<file path="src/rtl/snake_pkg.sv">
// rtl/snake_pkg.sv - shared heading/state types for the snake direction controller
package snake_pkg;

  typedef enum logic [1:0] {
    DIR_UP    = 2'b00,
    DIR_DOWN  = 2'b01,
    DIR_LEFT  = 2'b10,
    DIR_RIGHT = 2'b11
  } dir_t;

  typedef enum logic [1:0] {
    ST_IDLE  = 2'b00,
    ST_RUN   = 2'b01,
    ST_PAUSE = 2'b10
  } state_t;

  // Opposite headings share the upper bit and differ in the lower one.
  function automatic dir_t opposite(input dir_t d);
    return dir_t'({d[1], ~d[0]});
  endfunction

endpackage

</file>
<file path="src/rtl/btn_debounce.sv">
// rtl/btn_debounce.sv - tick-sampled button debouncer with one-cycle press pulse
module btn_debounce #(
  parameter int DEB_TICKS = 4
) (
  input  logic clk,
  input  logic reset,
  input  logic tick,
  input  logic raw,
  output logic level,
  output logic press
);

  localparam int CW = $clog2(DEB_TICKS) + 1;

  logic [CW-1:0] cnt;

  always_ff @(posedge clk) begin
    if (reset) begin
      cnt   <= '0;
      level <= 1'b0;
      press <= 1'b0;
    end else begin
      press <= 1'b0;
      if (tick) begin
        if (raw == level) begin
          cnt <= '0;
        end else if (cnt == CW'(DEB_TICKS - 1)) begin
          level <= raw;
          cnt   <= '0;
          press <= raw;
        end else begin
          cnt <= cnt + 1'b1;
        end
      end
    end
  end

endmodule

</file>
<file path="src/rtl/snake_dir_ctrl.sv">
// rtl/snake_dir_ctrl.sv - snake heading/step controller; SNAKE_DIR_QUEUE_EN selects a 2-deep turn queue
module snake_dir_ctrl
  import snake_pkg::*;
#(
  parameter int DEB_TICKS  = 4,
  parameter int MOVE_TICKS = 8
) (
  input  logic       clk,
  input  logic       reset,
  input  logic       div_clk_in,
  input  logic       btn_up,
  input  logic       btn_down,
  input  logic       btn_left,
  input  logic       btn_right,
  input  logic       btn_c,
  output logic [1:0] dir,
  output logic       move_stb,
  output logic       running,
  output logic       tick
);

  localparam int MCW = $clog2(MOVE_TICKS) + 1;

  logic [4:0]     raw_btn;
  logic [4:0]     press;
  logic [4:0]     unused_level;
  logic           div_prev;
  state_t         state;
  dir_t           cur_dir;
  logic [MCW-1:0] mcnt;
  logic           any_dir;
  dir_t           req;
  dir_t           ref_dir;
  logic           req_ok;
  logic           mterm;

  assign raw_btn = {btn_c, btn_right, btn_left, btn_down, btn_up};
  assign dir     = cur_dir;

  for (genvar i = 0; i < 5; i++) begin : g_deb
    btn_debounce #(.DEB_TICKS(DEB_TICKS)) u_deb (
      .clk   (clk),
      .reset (reset),
      .tick  (tick),
      .raw   (raw_btn[i]),
      .level (unused_level[i]),
      .press (press[i])
    );
  end

`ifdef SNAKE_DIR_QUEUE_EN
  dir_t       q [2];
  logic [1:0] q_cnt;
  logic       last_idx;
  assign last_idx = (q_cnt == 2'd2);
  assign ref_dir  = (q_cnt == 2'd0) ? cur_dir : q[last_idx];
`else
  dir_t pend;
  logic pend_vld;
  assign ref_dir = cur_dir;
`endif

  always_comb begin
    any_dir = |press[3:0];
    req     = DIR_RIGHT;
    if (press[0])      req = DIR_UP;
    else if (press[1]) req = DIR_DOWN;
    else if (press[2]) req = DIR_LEFT;
    req_ok = any_dir && (req != ref_dir) && (req != opposite(ref_dir));
  end

  assign mterm = (state == ST_RUN) && tick && (mcnt == MCW'(MOVE_TICKS - 1));

  always_ff @(posedge clk) begin
    if (reset) begin
      div_prev <= 1'b0;
      tick     <= 1'b0;
      move_stb <= 1'b0;
      running  <= 1'b0;
      state    <= ST_IDLE;
      cur_dir  <= DIR_RIGHT;
      mcnt     <= '0;
`ifdef SNAKE_DIR_QUEUE_EN
      q[0]     <= DIR_RIGHT;
      q[1]     <= DIR_RIGHT;
      q_cnt    <= 2'd0;
`else
      pend     <= DIR_RIGHT;
      pend_vld <= 1'b0;
`endif
    end else begin
      div_prev <= div_clk_in;
      tick     <= div_clk_in & ~div_prev;
      move_stb <= mterm;
      if (state == ST_RUN && tick) mcnt <= mterm ? '0 : mcnt + 1'b1;

      // Turns take effect only on a step so two quick turns cannot fold back.
`ifdef SNAKE_DIR_QUEUE_EN
      if (mterm) begin
        if (q_cnt != 2'd0) begin
          cur_dir <= q[0];
          q[0]    <= q[1];
          q_cnt   <= q_cnt - 1'b1;
        end
      end else if (state == ST_RUN && req_ok && q_cnt != 2'd2) begin
        q[q_cnt[0]] <= req;
        q_cnt       <= q_cnt + 1'b1;
      end
`else
      if (mterm) begin
        if (pend_vld) cur_dir <= pend;
        pend_vld <= 1'b0;
      end else if (state == ST_RUN && req_ok) begin
        pend     <= req;
        pend_vld <= 1'b1;
      end
`endif

      case (state)
        ST_IDLE: if (any_dir) begin
          state   <= ST_RUN;
          running <= 1'b1;
          cur_dir <= req;
          mcnt    <= '0;
        end
        ST_RUN: if (press[4]) begin
          state   <= ST_PAUSE;
          running <= 1'b0;
        end
        ST_PAUSE: if (press[4]) begin
          state   <= ST_RUN;
          running <= 1'b1;
        end
        default: begin
          state   <= ST_IDLE;
          running <= 1'b0;
        end
      endcase
    end
  end

endmodule
</file>
<file path="config.mk">
export PLATFORM = ihp-sg13g2
export DESIGN_NAME = snake_dir_ctrl
export DESIGN_NICKNAME = d
export VERILOG_FILES = /design/src/rtl/snake_pkg.sv /design/src/rtl/btn_debounce.sv /design/src/rtl/snake_dir_ctrl.sv
export SDC_FILE = /design/constraint.sdc
export NUM_CORES = 1
export LEC_CHECK = 0
export ABC_AREA = 1
export BUFFER_PORTS_ARGS = -buffer_cell sg13g2_buf_2
export CORE_UTILIZATION = 50
export CTS_BUF_LIST = sg13g2_buf_2 sg13g2_buf_4 sg13g2_buf_8
export DETAILED_ROUTE_END_ITERATION = 8
export PLACE_DENSITY = 0.79
export SETUP_SLACK_MARGIN = 0.3
export SKIP_CTS_REPAIR_TIMING = 1
export SYNTH_ARGS = -nofsm -noshare
export SYNTH_HDL_FRONTEND = slang
export SYNTH_SLANG_ARGS = --single-unit
export TNS_END_PERCENT = 5
</file>
<file path="constraint.sdc">
create_clock -name clk -period 3.4 [get_ports clk]
set_clock_uncertainty 0.15 [all_clocks]
set_input_delay 0.51 -clock clk [delete_from_list [all_inputs] [get_ports clk]]
set_output_delay 0.51 -clock clk [all_outputs]
set_load 0.1 [all_outputs]
</file>
# ---- Yosys cells after proc, flatten, opt, wreduce, memory -nomap -nowiden
# Index checks and enable logic that the tools add are counted.
dict set report op_classes {
  eq_ne 18
  addsub 6
  n_div 0
  n_mul 0
  shift 0
  order_cmp 0
  mux 29
  n_bitwise 15
  n_reduce_logical 20
}
# operator count
set ops {}
lappend ops {{two-way mux 3 bit} 10}
lappend ops {{OR reduction 4 bit} 6}
lappend ops {{two-way mux 2 bit} 9}
lappend ops {{AND reduction 3 bit} 6}
lappend ops {{two-way mux 4 bit} 4}
lappend ops {{adder 3 x 1 -> 3 bit, second input constant} 5}
lappend ops {{equality test 3 x 2 -> 1 bit, second input constant} 5}
lappend ops {{NOT 1 bit} 14}
lappend ops {{one-hot mux 2 bit (3 select lines)} 1}
lappend ops {{equality test 1 bit} 5}
lappend ops {{logical AND 1 bit} 5}
lappend ops {{adder 4 x 1 -> 4 bit, second input constant} 1}
lappend ops {{equality test 4 x 3 -> 1 bit, second input constant} 1}
lappend ops {{two-way mux 1 bit} 4}
lappend ops {{!= test 2 x 1 -> 1 bit, second input constant} 2}
lappend ops {{!= test 2 bit} 2}
lappend ops {{one-hot mux 1 bit (3 select lines)} 1}
lappend ops {{equality test 2 x 1 -> 1 bit, second input constant} 1}
lappend ops {{equality test 2 bit, second input constant} 1}
lappend ops {{logical NOT 2 bit} 1}
lappend ops {{!= test 2 bit, second input constant} 1}
lappend ops {{AND reduction 2 bit} 1}
lappend ops {{OR reduction 2 bit} 1}
lappend ops {{bitwise AND 1 bit} 1}
dict set report word_totals {
  regBits 40
  mem_count 0
  word_cells 112
  romBits 0
  latch_bits 0
  ramBits 0
  output_inout_bits 5
}

# ---- Logic depth before layout (Yosys ltp)
dict set report logic_depth {
  word_depth 8
  depth_mapped 10
}

# ---- By module
# A second synthesis with hierarchy kept.
dict set report unflattened {
  hier_cells 228
  hier_area_um2 3519.9
}
# mod cells_each instances area_each_um2
set by_module_without_submodules {}
lappend by_module_without_submodules {btn_debounce 29 5 459.0}
lappend by_module_without_submodules {snake_dir_ctrl 83 1 1224.7}

# ---- Worst setup path after synthesis
# Ideal clock, no wire load.
dict set report synth_path {
  path_kind {reg-to-reg}
  from {reg state[0]}
  to {reg cur_dir[1] (netlist: dir[1])}
  t_arrival_ns 1.183
  required_time_ns 3.129
  setup_ns 0.121
  stages_incl_launch_ff 8
  period_less_slack_ns 1.454
  setup_slack_ns 1.946
  path_buffers 0
  path_cell_list {dfrbpq_1 nand3_1 nor3_2 nand4_1 nand2_1 nand3_1 nand2_1 nand2_1}
}
dict set report synth_between {
  elab_chain_len 6
}
# element line_no
set synth_lines {}
lappend synth_lines {{from (decl)} snake_dir_ctrl.sv:28} ;# state_t state;
lappend synth_lines {{from (signal assigned)} snake_dir_ctrl.sv:80} ;# state <= ST_IDLE;
lappend synth_lines {{from (signal assigned)} snake_dir_ctrl.sv:121} ;# state <= ST_RUN;
lappend synth_lines {{from (signal assigned)} snake_dir_ctrl.sv:127} ;# state <= ST_PAUSE;
lappend synth_lines {{equality test 2 x 1 -> 1 bit} snake_dir_ctrl.sv:72} ;# assign mterm = (state == ST_RUN) && tick && (mcnt == MCW'(MOVE_TICKS - 1));
lappend synth_lines {{logical AND 1 bit (2 in a row)} snake_dir_ctrl.sv:72}
lappend synth_lines {{two-way mux 2 bit} snake_dir_ctrl.sv:110} ;# if (mterm) begin
lappend synth_lines {{two-way mux 2 bit} snake_dir_ctrl.sv:120} ;# ST_IDLE: if (any_dir) begin
lappend synth_lines {{two-way mux 2 bit (*)} snake_dir_ctrl.sv:119} ;# case (state)
lappend synth_lines {{to (signal assigned)} snake_dir_ctrl.sv:111} ;# if (pend_vld) cur_dir <= pend;
lappend synth_lines {{to (signal assigned)} snake_dir_ctrl.sv:123} ;# cur_dir <= req;
lappend synth_lines {{to (decl)} snake_dir_ctrl.sv:29} ;# dir_t cur_dir;
# Mark *: on every way between the ends. The rest lies on a longest branch, timed or not.
# A chain may end at the register's enable or synchronous reset.

# ---- Final worst setup path
dict set report layout_path {
  from {reg tick}
  to {out tick}
}
# element line_no
set layout_rtl {}
lappend layout_rtl {{from (decl)} snake_dir_ctrl.sv:19} ;# output logic tick
lappend layout_rtl {{from (signal assigned)} snake_dir_ctrl.sv:93} ;# tick <= div_clk_in & ~div_prev;
# No word-level cell between the ends.

==> flow_metrics.env <==
export IMPL_status="finished clean"
export IMPL_crit_chain="buf_1 > buf_2"
export IMPL_drive_above_1_share_pct=10.9
export IMPL_fin_tns_setup_ps=0
export IMPL_r2r_start="tick$_SDFF_PP0_"
export IMPL_synth_cell_type_count=19
export IMPL_grt_use_total_pct=5.32
export IMPL_worstSetupEndpoint="tick"
export IMPL_fp_coreArea_sq_um=5990
export IMPL_dr_pass1_iters=4
export IMPL_total_power_uw=840
export IMPL_grt_pass1_vias=1317
export IMPL_peakVddDrop_mv=1.53
export IMPL_numCtsBuffers=9
export IMPL_p_per_area_nw_per_um2=227
export IMPL_htreeDepth=3
export IMPL_crit_slowest_cell="dfrbpq_1"
export IMPL_mostFrequentLayoutCells="dfrbpq_1, tiehi, inv_1, a21oi_1, nor2_1"
export IMPL_yosysSeqAreaShare_pct=60.1
export IMPL_antenna_found_initial=0
export IMPL_reg2reg_depth=6
export IMPL_grt_max_degree=9
export IMPL_crit_required_ps=2740
export IMPL_cts_tree="done"
export IMPL_path_clk_slew_ps=40
export IMPL_antennaDiodeCount=0
export IMPL_cts_sinks=39
export IMPL_crit_path_start_kind="register"
export IMPL_critPathLaunch="tick$_SDFF_PP0_"
export IMPL_syn_area_per_cell_sq_um=16.3
export IMPL_yosysWarnings=1
export IMPL_nets=265
export IMPL_min_period_over_period_pct=47.8
export IMPL_path_class="reg -> out"
export IMPL_cap_viol_max_count=0
export IMPL_finalHoldViolCount=0
export IMPL_grt_first_pass_wirelength_um=7320
export IMPL_io_pins=13
export IMPL_dieArea_sq_um=13200
export IMPL_clock_latency_ps=220
export IMPL_vias=1297
export IMPL_crit_fanout=8
export IMPL_fmax_mhz=615
export IMPL_synth_comb_area_leader="simple AND/OR/NAND/NOR gates"
export IMPL_min_path_type="reg -> reg"
export IMPL_setup_viol=0
export IMPL_fp_dieW_um=115
export IMPL_ff2ff_setup_slack_ps=2060
export IMPL_yosys_area_share_simple_pct=19.6
export IMPL_numPortBuffers=12
export IMPL_cp_slowest_stage_delay_ps=280
export IMPL_root_buffer="buf_4"
export IMPL_ant_nets=0
export IMPL_fillCellCount=334
export IMPL_p_leak_uw=0.152
export IMPL_hpwl_um=3430
export IMPL_netlist_area_sq_um=3180
export IMPL_num_tap_cells=0
export IMPL_worstReg2RegEnd="g_deb[3].u_deb.level$_SDFFE_PP0P_"
export IMPL_start_util_pct=53.1
export IMPL_routed_wl_um=4340
export IMPL_synth_seq_cells=39
export IMPL_arrival_ps=970
export IMPL_drc=0
export IMPL_grt_setup_unrepaired="no"
export IMPL_synthCells=195
export IMPL_synthMuxAreaShare_pct=0
export IMPL_worstMarginPinSlew_ps=214
export IMPL_rows=20
export IMPL_finalCriticalPeriod_ps=1630
export IMPL_synth_compound_area_share_pct=10.8
export IMPL_cts_max_path_buffers=2
export IMPL_crit_path_end_kind="output port"
export IMPL_gp_congestion=0.469
export IMPL_via_per_inst=5.07
export IMPL_slew_limit_headroom_pct=91.5
export IMPL_post_drt_wl_per_cell_um=17.0
export IMPL_drtIter0Drc=59
export IMPL_synth_xor_area_share_pct=2.28
export IMPL_drv_slew=0
export IMPL_area_growth_pct=16.6
export IMPL_die_h_um=115
export IMPL_fanout_violations=0
export IMPL_grt_overflow=0
-- power breakdown --
part	switching [uW]	total, uW	internal [uW]
Sequential	2.24	620	618
Clock	96.2	194	97.7
Combinational	18.5	25.5	6.93
Total	117	840	723
-- synthesized netlist by cell type --
master,instances,share of area [%]
nand2b_1,5,1.4
o21ai_1,12,3.4
nor2b_1,1,0.29
nor3_2,1,0.51
inv_1,31,5.3
nor3_1,12,3.4
dfrbpq_1,39,60
nor2_2,1,0.34
tiehi,1,0.23
nand4_1,5,1.7
nand3_1,8,2.3
buf_1,3,0.68
nand2_1,17,3.9
nor2_1,22,5.0
a21oi_1,26,7.4
inv_2,3,0.68
nand2_2,2,0.68
xor2_1,5,2.3
buf_2,1,0.29
-- worst min-delay path by stage --
| stage | start | end | cells after the start |
|---|---|---|---|
| 5_1_grt | div_prev$_SDFF_PP0_ | tick$_SDFF_PP0_ | 1 |
| 2_1_floorplan | div_prev$_SDFF_PP0_ | tick$_SDFF_PP0_ | 1 |
| 3_3_place_gp | div_prev$_SDFF_PP0_ | tick$_SDFF_PP0_ | 1 |
| 6_report | div_prev$_SDFF_PP0_ | tick$_SDFF_PP0_ | 1 |
| 3_5_place_dp | div_prev$_SDFF_PP0_ | tick$_SDFF_PP0_ | 1 |
| 4_1_cts | div_prev$_SDFF_PP0_ | tick$_SDFF_PP0_ | 1 |
-- critical path: cells and delay by family (launching register included) --
kind | cells | cell delay [ps]
buffers and inverters | 2 | 460
DFF | 1 | 280
-- registers in the layout, indices dropped and copies added, names as in the netlist --
name / cells
g_deb.u_deb.cnt: 15
state: 2
dir: 2
tick: 1
pend: 2
g_deb.u_deb.press: 5
pend_vld: 1
mcnt: 4
move_stb: 1
g_deb.u_deb.level: 5
div_prev: 1
-- metal layers --
| layer | global-route usage, % | vias up | wire, um |
|---|---|---|---|
| Metal2 | 13.4 | 540 | 2340 |
| Metal4 | 0 | 0 | 62 |
| Metal5 | 0 | - | 0 |
| Metal3 | 8.44 | 12 | 1940 |
| Metal1 | - | 745 | - |
-- metrics by stage --
| step | setup WS, ps | utilization [%] | std cells | instance area [sq um] | hold WS, ps |
|---|---|---|---|---|---|
| finish | 1770 | 61.9 | 256 | 3710 | 88.7 |
| global route | 1690 | 61.9 | 256 | 3710 | 101 |
| CTS | 1760 | 61.9 | 256 | 3710 | 87.9 |
| detailed placement | 1990 | 59.6 | 246 | 3570 | 77.4 |
| global placement | 1990 | 59.6 | 246 | 3570 | 76.4 |
| floorplan | 1950 | - | 233 | 3450 | 71.7 |
-- cell type report --
class	count	area [sq um]	share of cell area, %
multi-input cells	117	1040	28.1
flip-flops and latches	39	1910	51.6
repair buffers	17	145	3.92
tie cells	39	283	7.64
clock buffers	9	131	3.53
clock inverters	1	5.44	0.147
inverters	34	191	5.14
-- kinds of logic (layout without fill, tap and decap cells) --
| family | count (synthesis) | after routing |
|---|---|---|
| and+or+nand+nor | 74 | 74 |
| DFF | 39 | 39 |
| AOI/OAI and AO/OA | 38 | 38 |
| buffers and inverters | 38 | 61 |
| xor gates and xnor gates | 5 | 5 |
| other | 1 | 39 |
(Power assumes the default switching activity.)
